===== config.mk =====
export PLATFORM = asap7
export DESIGN_NAME = wshbn_intercon
export DESIGN_NICKNAME = d
export VERILOG_FILES = /design/src/rtl/wshbn_pkg.sv /design/src/rtl/wshbn_rr_arbiter.sv /design/src/rtl/wshbn_intercon.sv
export SDC_FILE = /design/constraint.sdc
export NUM_CORES = 1
export LEC_CHECK = 0
export ABC_AREA = 1
export ABC_CLOCK_PERIOD_IN_PS = 1560
export BUFFER_PORTS_ARGS = -buffer_cell BUFx2_ASAP7_75t_R
export CAP_MARGIN = 25
export CORE_MARGIN = 1
export CORE_UTILIZATION = 41
export CORNER = WC
export DETAILED_ROUTE_END_ITERATION = 10
export GPL_ROUTABILITY_DRIVEN = 1
export PLACE_DENSITY = 0.92
export SYNTH_ARGS = -nofsm -noshare
export SYNTH_HDL_FRONTEND = slang
export SYNTH_SLANG_ARGS = --single-unit
export TNS_END_PERCENT = 20

===== constraint.sdc =====
# times in ps, capacitances in fF
create_clock -name CLK_I -period 1560 [get_ports CLK_I]
set_clock_uncertainty 20 [all_clocks]
set_input_delay 312 -clock CLK_I [delete_from_list [all_inputs] [get_ports CLK_I]]
set_output_delay 312 -clock CLK_I [all_outputs]
set_load 2 [all_outputs]

===== src/rtl/wshbn_pkg.sv =====
// Shared types and constants for the peripheral-bus Wishbone interconnect.
package wshbn_pkg;

  localparam int WB_ADR_W    = 8;
  localparam int WB_DAT_W    = 32;
  localparam int WB_NSLV_MAX = 4;

  // Slave slots, selected by ADR[7:4]
  localparam int SLV_PIO  = 0;
  localparam int SLV_TMR  = 1;
  localparam int SLV_UART = 2;
  localparam int SLV_SPI  = 3;

  typedef enum logic [1:0] {
    IDLE = 2'd0,
    OWN  = 2'd1,
    ERR  = 2'd2
  } wb_state_e;

  // One master's request bundle
  typedef struct packed {
    logic [WB_ADR_W-1:0] adr;
    logic [WB_DAT_W-1:0] dat;
    logic                we;
    logic                stb;
    logic                cyc;
  } wb_req_t;

endpackage


===== src/rtl/wshbn_rr_arbiter.sv =====
// Two-requester round-robin arbiter. Holds the grant until released and
// remembers the last winner so a tie goes to the other master.
module wshbn_rr_arbiter (
  input  logic       i_clk,
  input  logic       i_rst,
  input  logic [1:0] i_req,
  input  logic       i_arb,      // bus is free, a new grant may be taken
  input  logic       i_release,  // current owner has finished
  output logic [1:0] o_gnt
);

  logic [1:0] r_gnt;
  logic       r_last;            // 1 = M1 won last, so M0 wins the next tie
  logic [1:0] w_pick;

  // Choose a winner: single requester wins outright, a tie alternates
  always_comb begin
    w_pick = i_req;
    if (i_req == 2'b11) w_pick = r_last ? 2'b01 : 2'b10;
  end

  // Grant and last-winner registers
  always_ff @(posedge i_clk or posedge i_rst) begin
    if (i_rst) begin
      r_gnt  <= 2'b00;
      r_last <= 1'b1;
    end else if (i_release) begin
      r_gnt  <= 2'b00;
    end else if (i_arb && (|i_req)) begin
      r_gnt  <= w_pick;
      r_last <= w_pick[1];
    end
  end

  assign o_gnt = r_gnt;

endmodule


===== src/rtl/wshbn_intercon.sv =====
// Two-master, up-to-four-slave Wishbone interconnect: round-robin grant,
// ADR[7:4] decode, combinational ACK/data return, and ERR on unmapped
// addresses or a slave that never ACKs.
module wshbn_intercon
  import wshbn_pkg::*;
#(
  parameter int NSLV    = 4,
  parameter int TIMEOUT = 64
) (
  input  logic                      CLK_I,
  input  logic                      RST_I,
  input  logic [WB_ADR_W-1:0]       M0_ADR_I,
  input  logic [WB_DAT_W-1:0]       M0_DAT_I,
  input  logic                      M0_WE_I,
  input  logic                      M0_STB_I,
  input  logic                      M0_CYC_I,
  output logic [WB_DAT_W-1:0]       M0_DAT_O,
  output logic                      M0_ACK_O,
  output logic                      M0_ERR_O,
  input  logic [WB_ADR_W-1:0]       M1_ADR_I,
  input  logic [WB_DAT_W-1:0]       M1_DAT_I,
  input  logic                      M1_WE_I,
  input  logic                      M1_STB_I,
  input  logic                      M1_CYC_I,
  output logic [WB_DAT_W-1:0]       M1_DAT_O,
  output logic                      M1_ACK_O,
  output logic                      M1_ERR_O,
  output logic [WB_ADR_W-1:0]       S_ADR_O,
  output logic [WB_DAT_W-1:0]       S_DAT_O,
  output logic                      S_WE_O,
  output logic                      S_CYC_O,
  output logic [WB_NSLV_MAX-1:0]    S_STB_O,
  input  logic [WB_NSLV_MAX*WB_DAT_W-1:0] S_DAT_I,
  input  logic [WB_NSLV_MAX-1:0]    S_ACK_I,
  output logic [1:0]                gnt_o,
  output logic                      tmo_o
);

  localparam logic [4:0] LP_NSLV     = 5'(NSLV);
  localparam logic [7:0] LP_TMO_LAST = 8'(TIMEOUT - 1);

  wb_state_e r_state, w_state_nx;
  logic [7:0] r_cnt;
  logic [1:0] w_gnt;
  wb_req_t    w_m0, w_m1, w_own;
  logic [3:0] w_sel;
  logic [1:0] w_ssel;
  logic       w_mapped, w_req_act, w_ack, w_fire, w_release;
  logic [WB_NSLV_MAX-1:0][WB_DAT_W-1:0] w_sdat;
  logic [WB_DAT_W-1:0] w_ret_dat;

  assign w_sdat = S_DAT_I;

  // Bundle master requests and pick the owner's (zero when nobody owns)
  always_comb begin
    w_m0  = '{adr: M0_ADR_I, dat: M0_DAT_I, we: M0_WE_I, stb: M0_STB_I, cyc: M0_CYC_I};
    w_m1  = '{adr: M1_ADR_I, dat: M1_DAT_I, we: M1_WE_I, stb: M1_STB_I, cyc: M1_CYC_I};
    w_own = '0;
    if (w_gnt[1])      w_own = w_m1;
    else if (w_gnt[0]) w_own = w_m0;
  end

  assign w_sel     = w_own.adr[7:4];
  assign w_ssel    = w_sel[1:0];
  assign w_mapped  = ({1'b0, w_sel} < LP_NSLV);
  assign w_req_act = (r_state == OWN) && w_own.cyc && w_own.stb;
  assign w_ack     = w_req_act && w_mapped && S_ACK_I[w_ssel];
  // A late ACK in the last allowed cycle beats the timeout
  assign w_fire    = w_req_act && w_mapped && !w_ack && (r_cnt == LP_TMO_LAST);
  assign w_release = (r_state != IDLE) && !w_own.cyc;
  assign w_ret_dat = ((r_state == OWN) && w_mapped) ? w_sdat[w_ssel] : '0;

  // Shared slave bus follows the owner directly
  assign S_ADR_O = w_own.adr;
  assign S_DAT_O = w_own.dat;
  assign S_WE_O  = w_own.we;
  assign S_CYC_O = w_own.cyc;

  for (genvar k = 0; k < WB_NSLV_MAX; k++) begin : g_stb
    assign S_STB_O[k] = w_req_act && w_mapped && !w_fire && (w_ssel == 2'(k));
  end

  // Return path: only the owner sees ACK/ERR/data
  assign M0_ACK_O = w_gnt[0] && w_ack;
  assign M1_ACK_O = w_gnt[1] && w_ack;
  assign M0_ERR_O = w_gnt[0] && (r_state == ERR);
  assign M1_ERR_O = w_gnt[1] && (r_state == ERR);
  assign M0_DAT_O = w_gnt[0] ? w_ret_dat : '0;
  assign M1_DAT_O = w_gnt[1] ? w_ret_dat : '0;

  assign gnt_o = w_gnt;
  assign tmo_o = w_fire;

  wshbn_rr_arbiter u_arb (
    .i_clk     (CLK_I),
    .i_rst     (RST_I),
    .i_req     ({M1_CYC_I, M0_CYC_I}),
    .i_arb     (r_state == IDLE),
    .i_release (w_release),
    .o_gnt     (w_gnt)
  );

  // Next-state decode
  always_comb begin
    w_state_nx = r_state;
    case (r_state)
      IDLE: if (M0_CYC_I || M1_CYC_I) w_state_nx = OWN;
      OWN: begin
        if (!w_own.cyc)                                 w_state_nx = IDLE;
        else if ((w_own.stb && !w_mapped) || w_fire)    w_state_nx = ERR;
      end
      ERR:     w_state_nx = w_own.cyc ? OWN : IDLE;
      default: w_state_nx = IDLE;
    endcase
  end

  // State register
  always_ff @(posedge CLK_I or posedge RST_I) begin
    if (RST_I) r_state <= IDLE;
    else       r_state <= w_state_nx;
  end

  // Wait counter: counts strobed cycles without ACK, clears otherwise
  always_ff @(posedge CLK_I or posedge RST_I) begin
    if (RST_I)                                    r_cnt <= '0;
    else if (w_req_act && w_mapped && !w_ack && !w_fire && w_own.cyc)
                                                  r_cnt <= r_cnt + 8'd1;
    else                                          r_cnt <= '0;
  end

endmodule

After elaboration in Yosys (flattened, before gate mapping)
Index checks and enable logic that the tools add are counted.
{"block": "word_totals", "ff_bits": 13, "input_bits": 220, "out_inout_bits": 117}
{"block": "op_classes", "n_addsub": 1, "order_cmp": 2, "eq_ne": 9, "muxes": 19, "bitwise_logic": 1, "n_reduce_logical": 34}
{"cell": "2-to-1 mux 32 bit", "n": 4}
{"cell": "2-to-1 mux 43 bit", "n": 2}
{"cell": "binary-select mux 32 bit (select 2 bit)", "n": 1}
{"cell": "logical AND 1 bit", "n": 21}
{"cell": "2-to-1 mux 2 bit", "n": 7}
{"cell": "adder 8 x 1 -> 8 bit (second input constant)", "n": 1}
{"cell": "== test 2 bit (second input constant)", "n": 4}
{"cell": "== test 8 x 6 -> 1 bit (second input constant)", "n": 1}
{"cell": "2-to-1 mux 8 bit", "n": 1}
{"cell": "one-hot mux 2 bit (3 select lines)", "n": 1}
{"cell": "== test 2 x 1 -> 1 bit (second input constant)", "n": 2}
{"cell": "zero test 1 bit", "n": 4}
{"cell": "zero test 2 bit", "n": 2}
{"cell": "less-than comparator 4 x 3 -> 1 bit (second input constant)", "n": 1}
{"cell": "AND reduction 2 bit", "n": 2}
{"cell": "nonzero test 2 bit", "n": 2}
{"cell": "less-than comparator 2 x 3 -> 1 bit (second input constant)", "n": 1}
{"cell": "inequality test 3 x 2 -> 1 bit (second input constant)", "n": 1}
{"cell": "binary-select mux 1 bit (select 2 bit)", "n": 1}
{"cell": "logical OR 1 bit", "n": 2}
{"cell": "2-to-1 mux 1 bit", "n": 2}
{"cell": "inequality test 2 bit (second input constant)", "n": 1}
{"cell": "OR reduction 2 bit", "n": 1}
{"cell": "inverter 1 bit", "n": 1}

Longest topological paths before layout
Gate-level depths: netlist of run 1.
{"block": "logic_depth", "word_depth": 13, "depth_mapped": 11}

Hierarchy
Synthesis of run 1 repeated with hierarchy kept, for this count alone.
{"block": "unflattened", "hier_cells": 364, "hier_area_um2": 40.868}
{"module": "wshbn_intercon", "n_inst": 1, "cells_per_inst": 342, "area_each_um2": 38.010, "seq_area_each_um2": 3.791}
{"module": "wshbn_rr_arbiter", "n_inst": 1, "cells_per_inst": 22, "area_each_um2": 2.858, "seq_area_each_um2": 1.137}

Worst setup path before layout of run 1
No wires, ideal clock.
{"block": "synth_path", "path_kind": "in2out", "from": "input port M1_ADR_I[7]", "to": "output port M0_DAT_O[10]", "arrival_ps": 589.1, "path_slack_ps": 638.9, "path_stages": 10, "n_path_buf": 3, "path_cell_list": "INVx1 NOR2x1 AO21x1 BUFx3 NOR2x1 AND2x2 BUFx4f BUFx6f OAI21x1 NOR2x1"}
{"block": "synth_via", "elab_chain_cells": 5}
{"element": "start: declaration", "line_no": "wshbn_intercon.sv:20", "rtl": "input logic [WB_ADR_W-1:0] M1_ADR_I,"}
{"element": "2-to-1 mux 43 bit", "line_no": "wshbn_intercon.sv:59", "rtl": "if (w_gnt[1]) w_own = w_m1;"}
{"element": "via S_ADR_O[7]", "line_no": "wshbn_intercon.sv:28", "rtl": "output logic [WB_ADR_W-1:0] S_ADR_O,"}
{"element": "less-than comparator 4 x 3 -> 1 bit", "line_no": "wshbn_intercon.sv:65", "rtl": "assign w_mapped = ({1'b0, w_sel} < LP_NSLV);"}
{"element": "logical AND 1 bit", "line_no": "wshbn_intercon.sv:71", "rtl": "assign w_ret_dat = ((r_state == OWN) && w_mapped) ? w_sdat[w_ssel] : '0;"}
{"element": "2-to-1 mux 32 bit", "line_no": "wshbn_intercon.sv:71"}
{"element": "2-to-1 mux 32 bit", "line_no": "wshbn_intercon.sv:88", "rtl": "assign M0_DAT_O = w_gnt[0] ? w_ret_dat : '0;"}
{"element": "end: declaration", "line_no": "wshbn_intercon.sv:17", "rtl": "output logic [WB_DAT_W-1:0] M0_DAT_O,"}
The timed path passes the listed nets, and every way through them passes these cells.

Worst setup path in the final report of run 1
{"block": "layout_path", "from": "register u_arb.r_gnt[1] (netlist: u_arb.o_gnt[1])", "to": "output port M0_DAT_O[3]"}
{"block": "layout_via", "elab_chain_cells": 5, "word_cells_on_any_way": 7}
{"element": "start: declaration", "line_no": "wshbn_rr_arbiter.sv:12", "rtl": "logic [1:0] r_gnt;"}
{"element": "start signal: assignment", "line_no": "wshbn_rr_arbiter.sv:30", "rtl": "r_gnt <= w_pick;"}
{"element": "2-to-1 mux 43 bit (*)", "line_no": "wshbn_intercon.sv:59"}
{"element": "less-than comparator 4 x 3 -> 1 bit or binary-select mux 32 bit (select 2 bit) (tied branches)", "line_no": "wshbn_intercon.sv:65, wshbn_intercon.sv:71"}
{"element": "logical AND 1 bit or 2-to-1 mux 32 bit (tied branches)", "line_no": "wshbn_intercon.sv:71"}
{"element": "2-to-1 mux 32 bit (*)", "line_no": "wshbn_intercon.sv:71"}
{"element": "2-to-1 mux 32 bit (*)", "line_no": "wshbn_intercon.sv:88"}
Every way passes the cells marked *; elsewhere a longest branch is shown, timed or not. The select of a mux whose other input is x is not followed.

==> results of run 1 <==
## per-layer routing
metal | vias to the layer above | global-route usage | share of wire
M7 | - | 0 | 0
M6 | 0 | 0 | 0
M5 | 2 | 0.0667 | 0.11
M4 | 182 | 0.0943 | 0.19
M3 | 555 | 0.272 | 0.42
M2 | 2505 | 0.273 | 0.28
M1 | 1905 | - | -
## cell families (layout without fill, tap and decap cells)
group                     Yosys count  in the layout  synth area share
AOI/OAI and AO/OA                 157            157             0.484
buffers and inverters              60            366             0.110
xor gates and xnor gates            2              2           0.00793
and+or+nand+nor                   121            121             0.276
DFF                                13             13             0.122
other                               1             13           0.00108
## placed cells by master (no fill, tap or decap), types with 6 or more instances in the layout
cell / instances
BUFx2: 343
AO22x1: 102
NOR2x1: 78
OAI21x1: 38
INVx1: 18
NAND2x1: 13
DFFASRHQNx1: 13
TIEHIx1: 13
AND2x2: 9
AO21x1: 8
AND3x1: 6
## stage by stage
| stage | setup WS (ps) | instance area (um2) | hold slack (ps) | util | std cells |
|---|---|---|---|---|---|
| floorplan | 639 | 41.0 | 79.5 | - | 366 |
| global placement | 433 | 64.5 | 83.2 | 0.672 | 740 |
| detailed placement | 423 | 64.5 | 84.0 | 0.672 | 740 |
| CTS | 348 | 64.8 | 84.1 | 0.675 | 744 |
| global route | 297 | 64.8 | 86.8 | 0.675 | 744 |
| finish | 327 | 64.8 | 83.5 | 0.675 | 744 |
## final timing paths
check	end	slack (ps)	startpoint	cells past startpoint
worst max register to register	r_state[0]$_DFFE_PP0P_	836	u_arb.o_gnt[1]$_DFFE_PP0P_	10
min in group asynchronous	r_cnt[1]$_DFF_PP0_	266	RST_I	2
worst min-delay path	r_cnt[2]$_DFF_PP0_	84	r_cnt[2]$_DFF_PP0_	2
worst min register to register	r_cnt[2]$_DFF_PP0_	84	r_cnt[2]$_DFF_PP0_	2
max in group asynchronous	u_arb.r_last$_DFFE_PP1P_	1170	RST_I	2
worst max-delay path	M0_DAT_O[3]	327	u_arb.o_gnt[1]$_DFFE_PP0P_	9
## sequential cells by signal (all words and copies together) (netlist names)
signal	count
r_cnt	8
r_state	2
u_arb.r_last	1
u_arb.o_gnt	2
## worst min-delay path, stage by stage, from the launching register on
cell         delay (ps)
DFFASRHQNx1          89
OAI21x1              15
AND4x1               26
## cell type report
class                           count  area share
Clock buffer                        4     0.00450
Inverter                           22      0.0171
Multi-Input combinational cell    280       0.479
Sequential cell                    13      0.0760
Tap cell                           72      0.0324
Tie cell                           13     0.00877
Timing Repair Buffer              340       0.383
## power by group
part | internal, mW | switching (mW) | total, mW | leakage, nW
sequential | 0.00719 | 0.00233 | 0.00955 | 25.2
combinational | 0.0471 | 0.0718 | 0.120 | 744
clock | 0.00202 | 0.00242 | 0.00444 | 3.77
==> metrics.cfg, run 1 <==
[synth]
ys.flop_type = DFFASRHQNx1
ys_seq_elements = 13
yosysTopAreaCell = AO22x1
synthArstFlopShare = 1.00
synth_common_cells = AO22x1 (102), NOR2x1 (78), OAI21x1 (38)
yosysSeqAreaShare = 0.122
synth.area.top_cells = AO22x1 (33%), NOR2x1 (17%), DFFASRHQNx1 (12%), OAI21x1 (11%), BUFx2 (5.4%)
netlist_instances = 354
ys_types = 27
ys_warn_count = 1
synth_area_per_cell_um2 = 0.114
yosysMostFrequentCell = AO22x1
synth_top_area_share = 0.331
synth_area_um2 = 40.4

[sta]
slew-limit-headroom = 0.159
hold_violations = 0
fin_tns_setup_ps = 0
setup_viol_count_final = 0
fmax_mhz = 811
period_needed_ps = 1233
tightest_slew_ps = 269
drv_slew = 0
finalCritPeriodShare = 0.791
rsz0062_at_grt = false

[clocking]
post_cts_resized = 0
clock_sinks = 13
numCtsBuffers = 3
path_clk_slew_ps = 36
post-cts-setup-buffers = 0
clk_latency_ps = 62
h-tree-depth = 1
tritoncts = done
clockBufferDepth = 2
hold_buffers = 0
cts_root_buf = BUFx2

[global_route]
grt.overflow.total = 0
grt_pass1_vias = 5064
gr-usage-all-layers = 0.143
grt_start_max_net_pins = 47
grt_pass1_wl_um = 2580

[detailed_routing]
viasPerCell = 6.92
drc_errors = 0
routedWlPerCell_um = 2.40
wl_m3_um = 746
wirelength_m2_um = 492
route.m4.wl_um = 343
ant_nets = 0
drt_pre_antenna_iters = 3
routed_wl_um = 1780
vias = 5149
drtIter0Drc = 99

[floorplanning]
die_y_um = 11.9
start_util = 0.421
core.rowCount = 36
die_w_um = 11.9
ioPinCount = 337
die-area_um2 = 142
coreArea_um2 = 96.1

[worst_setup_path]
worst-path-max-fanout = 46
crit_type = reg2out
path_cells = INVx5, NOR2x2, AO21x1, NOR2x1, AND2x2, BUFx2, OAI21x1, NOR2x1, BUFx2
cp.required_ps = 1228
crit_arrival_ps = 901
end_kind = primary output
critPathSlowestCell = DFFASRHQNx1
start_kind = flip-flop
crit_path_max_incr_delay_ps = 171
crit_family = simple AND/OR/NAND/NOR gates
path_buf_inv = 3

[final_layout]
syn2layout_area_growth_pct = 60.3
finish.net_count = 893
drive_above_1_share = 0.548
fillers = 478
num_antenna_cells = 0
seqCellArea_um2 = 4.93
multi_input_area_um2 = 31.0

[placement]
port-buffer-count = 336
hpwl_um = 1550
gp_congestion = 0.599

[power]
p_per_area_nw_per_um2 = 2060
total_power_mw = 0.134
leakage_nw = 773
ir_worst_vdd_uv = 946

[status]
status = finished, final reports clean

[job]
maxCapViolations = 0

[worst_hold_path]
hold_path_class = reg2reg

Power figures use the tool's default switching activity.
==> run 2, diff against run 1 <==
--- a/config.mk
+++ b/config.mk
@@ -6,15 +6,15 @@
 export NUM_CORES = 1
 export LEC_CHECK = 0
 export ABC_AREA = 1
-export ABC_CLOCK_PERIOD_IN_PS = 1560
+export ABC_CLOCK_PERIOD_IN_PS = 1150
 export BUFFER_PORTS_ARGS = -buffer_cell BUFx2_ASAP7_75t_R
 export CAP_MARGIN = 25
 export CORE_MARGIN = 1
-export CORE_UTILIZATION = 41
+export CORE_UTILIZATION = 38
 export CORNER = WC
 export DETAILED_ROUTE_END_ITERATION = 10
 export GPL_ROUTABILITY_DRIVEN = 1
-export PLACE_DENSITY = 0.92
+export PLACE_DENSITY = 0.86
 export SYNTH_ARGS = -nofsm -noshare
 export SYNTH_HDL_FRONTEND = slang
 export SYNTH_SLANG_ARGS = --single-unit
==> constraint.sdc (replaced) <==
# times in ps, capacitances in fF
create_clock -name CLK_I -period 1150 [get_ports CLK_I]
set_clock_uncertainty 20 [all_clocks]
set_input_delay 230 -clock CLK_I [delete_from_list [all_inputs] [get_ports CLK_I]]
set_output_delay 230 -clock CLK_I [all_outputs]
set_load 2 [all_outputs]
==> metrics.cfg, run 2 (synthesized netlist as in run 1, its figures left out) <==
[final_layout]
seqCellArea_um2 = 4.93  ; unchanged
final_common_cell = BUFx2
most-common-layout-cells = BUFx2 (341), AO22x1 (102), NOR2x1 (78)
drive_above_1_share = 0.548  ; unchanged
utilization = 0.635  ; -0.0399
fillers = 548  ; +15%
finish.net_count = 893  ; unchanged
multi_input_area_um2 = 31.0  ; unchanged
syn2layout_area_growth_pct = 61.0
top_register = r_cnt
largest_reg_flops = 8  ; unchanged
num_antenna_cells = 0  ; unchanged

[sta]
setup_viol_count_final = 0  ; unchanged
rsz0062_at_grt = false
fmax_mhz = 972
finalCritPeriodShare = 0.895
hold_violations = 0  ; unchanged
period_needed_ps = 1029
tightest_slew_ps = 282  ; +13.5 ps
layout_setup_ws_ps = 121  ; -206 ps
whs_ps = 84.0  ; +0.463 ps
slew-limit-headroom = 0.117  ; -0.0421
drv_slew = 0  ; unchanged
fin_tns_setup_ps = 0  ; unchanged

[power]
p_int_mw = 0.0788  ; +40%
ir_worst_vdd_uv = 1200  ; +27%
leakage_nw = 778  ; +0.71%
switching_share = 0.564  ; -0.00889
power.share.clock = 0.047  ; +0.014
p_per_area_nw_per_um2 = 2810  ; +36%
seqPwrFrac = 0.074  ; +0.003
switching_power_mw = 0.103  ; +35%
pwr-share-comb = 0.879  ; -0.016

[worst_setup_path]
critPathSlowestCell = DFFASRHQNx1
cp.required_ps = 900  ; -328 ps
start_kind = flip-flop
path_cells = NOR2x2, AOI21x1, NOR2x1, AO22x1, OAI21x1, NOR2x1, BUFx2
crit_family = simple AND/OR/NAND/NOR gates
critPathMostFrequentCell = NOR2x1
path_buf_inv = 1  ; -2
crit_type = reg2out
end_kind = primary output
worst-path-max-fanout = 42  ; -8.7%
crit_path_max_incr_delay_ps = 177  ; +6 ps
crit_arrival_ps = 779  ; -122 ps

[clocking]
path_clk_slew_ps = 38  ; +2 ps
cts_root_buf = BUFx2
h-tree-depth = 1  ; unchanged
clk_latency_ps = 62  ; about the same
post_cts_resized = 0  ; unchanged
numCtsBuffers = 3  ; unchanged
clock_sinks = 13  ; unchanged
hold_buffers = 0  ; unchanged
clockBufferDepth = 2  ; unchanged
tritoncts = done
post-cts-setup-buffers = 0  ; unchanged

[worst_hold_path]
hold_path_class = reg2reg

[detailed_routing]
dr.max_layer_used = M5
routed_wl_um = 1730  ; -2.9%
routedWlPerCell_um = 2.32  ; -3.1%
route.m4.wl_um = 311  ; -9.3%
drt_pre_antenna_iters = 4  ; +1
vias = 5149  ; unchanged
viasPerCell = 6.90  ; -0.27%
ant_nets = 0  ; unchanged
drc_errors = 0  ; unchanged
drtIter0Drc = 88  ; -11%
wirelength_m2_um = 525  ; +6.7%
wl_m3_um = 710  ; -4.8%

[floorplanning]
die_y_um = 12.3  ; +3.2%
die-area_um2 = 152  ; +6.5%
core.rowCount = 37  ; +2.8%
start_util = 0.395  ; -0.0265
ioPinCount = 337  ; unchanged
die_w_um = 12.3  ; +3.2%
coreArea_um2 = 102  ; +6.7%

[status]
status = finished, final reports clean

[placement]
gp_congestion = 0.593  ; -0.97%
hpwl_um = 1490  ; -4.0%
post-place-ws_ps = 201  ; -223 ps
port-buffer-count = 336  ; unchanged

[global_route]
grt_pass1_vias = 4960  ; -2.1%
gr-usage-all-layers = 0.129  ; -0.0140
grt_start_max_net_pins = 47  ; unchanged
grt_pass1_wl_um = 2550  ; -1.2%
grt.overflow.total = 0  ; unchanged

[job]
maxCapViolations = 0  ; unchanged

[run 2: changes by cell type in the layout (fill, tap and decap cells not counted)]
cell	change
BUFx10	+1
BUFx6f	+1
BUFx2	-2
[run 2: layer usage]
layer,track usage,vias up
M4,0.0780,185
M7,0,-
M3,0.236,569
M2,0.263,2490
M5,0.0601,0
M1,-,1905
M6,0,0
[run 2: path summary, 6_finish.rpt]
path | end | slack [ps] | cells after the start | start
hold / removal | u_arb.r_last$_DFFE_PP1P_ | 84 | 2 | u_arb.r_last$_DFFE_PP1P_
setup / recovery | M0_DAT_O[29] | 121 | 7 | u_arb.o_gnt[0]$_DFFE_PP0P_
max in group asynchronous | u_arb.r_last$_DFFE_PP1P_ | 836 | 2 | RST_I
min in group asynchronous | r_cnt[7]$_DFF_PP0_ | 183 | 2 | RST_I
setup reg to reg | r_state[0]$_DFFE_PP0P_ | 518 | 8 | u_arb.o_gnt[0]$_DFFE_PP0P_
hold reg to reg | u_arb.r_last$_DFFE_PP1P_ | 84 | 2 | u_arb.r_last$_DFFE_PP1P_
[run 2: area by class of cell]
class,instances,area share
multi-input cells,280,0.477
clock buffers,4,0.00649
tie cells,13,0.00873
repair buffers,340,0.382
well taps,74,0.0331
inverters,22,0.0170
flip-flops and latches,13,0.0757
[run 2: worst min-delay path, stage by stage (launching register included)]
cell and delay, ps:
DFFASRHQNx1 83, INVx1 17, AO21x1 32
[run 2: metrics by stage]
step | total power [mW] | area, um2 | cells
floorplan | 0.138 | 41.0 | 366
global placement | 0.172 | 64.7 | 742
detailed placement | 0.174 | 64.7 | 742
CTS | 0.183 | 65.1 | 746
global route | 0.191 | 65.1 | 746
finish | 0.183 | 65.1 | 746
[run 2: power by group through the flow]
stage | registers, mW | logic (mW) | clock network [mW]
after floorplan | 0.0114 | 0.127 | 0
after global placement | 0.0136 | 0.159 | 0
after detailed placement | 0.0137 | 0.160 | 0
after CTS | 0.0135 | 0.161 | 0.00853
after global routing | 0.0136 | 0.168 | 0.00887
final | 0.0135 | 0.161 | 0.00853
==> run 3, diff against run 2 <==
--- a/config.mk
+++ b/config.mk
@@ -9,7 +9,7 @@
 export ABC_CLOCK_PERIOD_IN_PS = 1150
 export BUFFER_PORTS_ARGS = -buffer_cell BUFx2_ASAP7_75t_R
 export CAP_MARGIN = 25
-export CORE_MARGIN = 1
+export CORE_MARGIN = 0.75
 export CORE_UTILIZATION = 38
 export CORNER = WC
 export DETAILED_ROUTE_END_ITERATION = 10
==> metrics.cfg, run 3 (synthesized netlist as in run 1, its figures left out) <==
[final_layout]
num_antenna_cells = 0  ; unchanged
syn2layout_area_growth_pct = 60.3
top_register = r_cnt
final_cells = 745  ; -0.13%
most-common-layout-cells = BUFx2 (340), AO22x1 (102), NOR2x1 (78)
final_common_cell = BUFx2
utilization = 0.633  ; -0.00242
drive_above_1_share = 0.547  ; -0.000674
finish.net_count = 892  ; -0.11%
largest_reg_flops = 8  ; unchanged

[floorplanning]
die_y_um = 11.8  ; -4.1%
start_util = 0.395  ; unchanged
die-area_um2 = 140  ; -8.0%
coreArea_um2 = 102  ; unchanged
ioPinCount = 337  ; unchanged
die_w_um = 11.8  ; -4.1%
core.rowCount = 37  ; unchanged

[clocking]
numCtsBuffers = 3  ; unchanged
hold_buffers = 0  ; unchanged
clock_sinks = 13  ; unchanged
clockBufferDepth = 2  ; unchanged
h-tree-depth = 1  ; unchanged
clk_latency_ps = 62  ; about the same
tritoncts = done
post-cts-setup-buffers = 0  ; unchanged
cts_root_buf = BUFx2
post_cts_resized = 0  ; unchanged
path_clk_slew_ps = 34  ; -4 ps

[global_route]
grt_pass1_vias = 5021  ; +1.2%
grt.overflow.total = 0  ; unchanged
gr-usage-all-layers = 0.133  ; +0.00368
grt_start_max_net_pins = 47  ; unchanged
grt_pass1_wl_um = 2400  ; -5.7%

[worst_hold_path]
worstHoldStart = u_arb.r_last$_DFFE_PP1P_
hold_path_class = reg2reg
hold_depth = 2  ; unchanged
hold_path_end = u_arb.r_last$_DFFE_PP1P_

[worst_setup_path]
rrSetupSlack_ps = 562  ; +45 ps
rr_worst_depth = 9  ; +1
r2r_end = r_state[0]$_DFFE_PP0P_
worst-path-max-fanout = 46  ; +9.5%
crit_type = reg2out
crit_path_max_incr_delay_ps = 134  ; -43 ps
critPathSlowestCell = NOR2x1
crit_arrival_ps = 732  ; -47 ps
cp.required_ps = 900  ; about the same
critPathMostFrequentCell = NOR2x1
end_kind = primary output
start_kind = flip-flop
path_cells = INVx5, NOR2x2, AOI21x1, NOR2x1, AO22x1, OAI21x1, NOR2x1, BUFx2
reg2reg_from = u_arb.o_gnt[1]$_DFFE_PP0P_
crit_family = simple AND/OR/NAND/NOR gates
path_buf_inv = 2  ; +1

[sta]
slew-limit-headroom = 0.108  ; -0.00921
fmax_mhz = 1020  ; +4.8%
drv_slew = 0  ; unchanged
tightest_slew_ps = 285  ; +2.95 ps
rsz0062_at_grt = false
finalCritPeriodShare = 0.854  ; -0.0407
hold_violations = 0  ; unchanged
period_needed_ps = 982  ; -46.8 ps
setup_viol_count_final = 0  ; unchanged
fin_tns_setup_ps = 0  ; unchanged

[power]
ir_worst_vdd_uv = 1210  ; +0.38%
p_per_area_nw_per_um2 = 2780  ; -1.0%
leakage_nw = 772  ; -0.81%

[placement]
dpl.cell_count = 741  ; -0.13%
hpwl_um = 1390  ; -6.4%
port-buffer-count = 336  ; unchanged
gp_congestion = 0.657  ; +11%

[detailed_routing]
routed_wl_um = 1660  ; -4.4%
drtIter0Drc = 63  ; -28%
routedWlPerCell_um = 2.22  ; -4.3%
viasPerCell = 6.81  ; -1.3%
ant_nets = 0  ; unchanged
drt_pre_antenna_iters = 2  ; -2
vias = 5077  ; -1.4%
drc_errors = 0  ; unchanged

[status]
status = finished, final reports clean

[job]
maxCapViolations = 0  ; unchanged

==> run 3: cell count changes in the layout (fill, tap and decap cells not counted) <==
cell	delta
BUFx3	+2
BUFx10	-1
BUFx2	-1
BUFx6f	-1
==> run 3: cell type report <==
type | instances | area, um2
Timing Repair Buffer | 339 | 24.8
Clock buffer | 4 | 0.292
Multi-Input combinational cell | 280 | 31.0
Inverter | 22 | 1.11
Sequential cell | 13 | 4.93
Tie cell | 13 | 0.569
Tap cell | 74 | 2.16
Fill cell | 564 | 37.6
==> run 3: through the flow <==
stage / setup slack [ps] / area, um2 / hold slack [ps] / total power, mW
floorplan: 393 / 41.0 / 79.5 / 0.138
global placement: 247 / 64.6 / 83.0 / 0.172
detailed placement: 239 / 64.6 / 88.0 / 0.175
CTS: 165 / 64.9 / 87.9 / 0.181
global route: 129 / 64.9 / 94.3 / 0.188
finish: 168 / 64.9 / 87.6 / 0.180
==> run 3: metal layers <==
metal	wire length (um)	GRT usage	up-vias
M5	177	0.0576	0
M4	298	0.0718	183
M7	0	0	-
M2	504	0.271	2438
M1	-	-	1903
M3	675	0.254	553
M6	0	0	0
==> run 3: worst register-to-register path: stages (launching register included) <==
cell         delay (ps)
DFFASRHQNx1         118
INVx5                57
NOR2x2               91
AOI21x1              80
OAI21x1              41
NAND2x2              44
NOR2x2               42
AOI21x1              34
INVx1                23
OAI21x1              13
==> run 3: worst max path at each step <==
stage	from	to	slack, ps	cells after the start
5_1_grt	u_arb.o_gnt[1]$_DFFE_PP0P_	M1_DAT_O[23]	129	8
2_1_floorplan	M1_ADR_I[7]	M0_DAT_O[10]	393	10
3_5_place_dp	u_arb.o_gnt[1]$_DFFE_PP0P_	M1_DAT_O[18]	239	8
4_1_cts	u_arb.o_gnt[1]$_DFFE_PP0P_	M1_DAT_O[18]	165	8
6_report	u_arb.o_gnt[1]$_DFFE_PP0P_	M1_DAT_O[23]	168	8
3_3_place_gp	M1_ADR_I[5]	M1_DAT_O[25]	247	8
==> run 3: where the power goes <==
group / switching, mW / internal, mW
Clock: 0.00327 / 0.00274
Combinational: 0.0968 / 0.0643
Sequential: 0.00246 / 0.00976
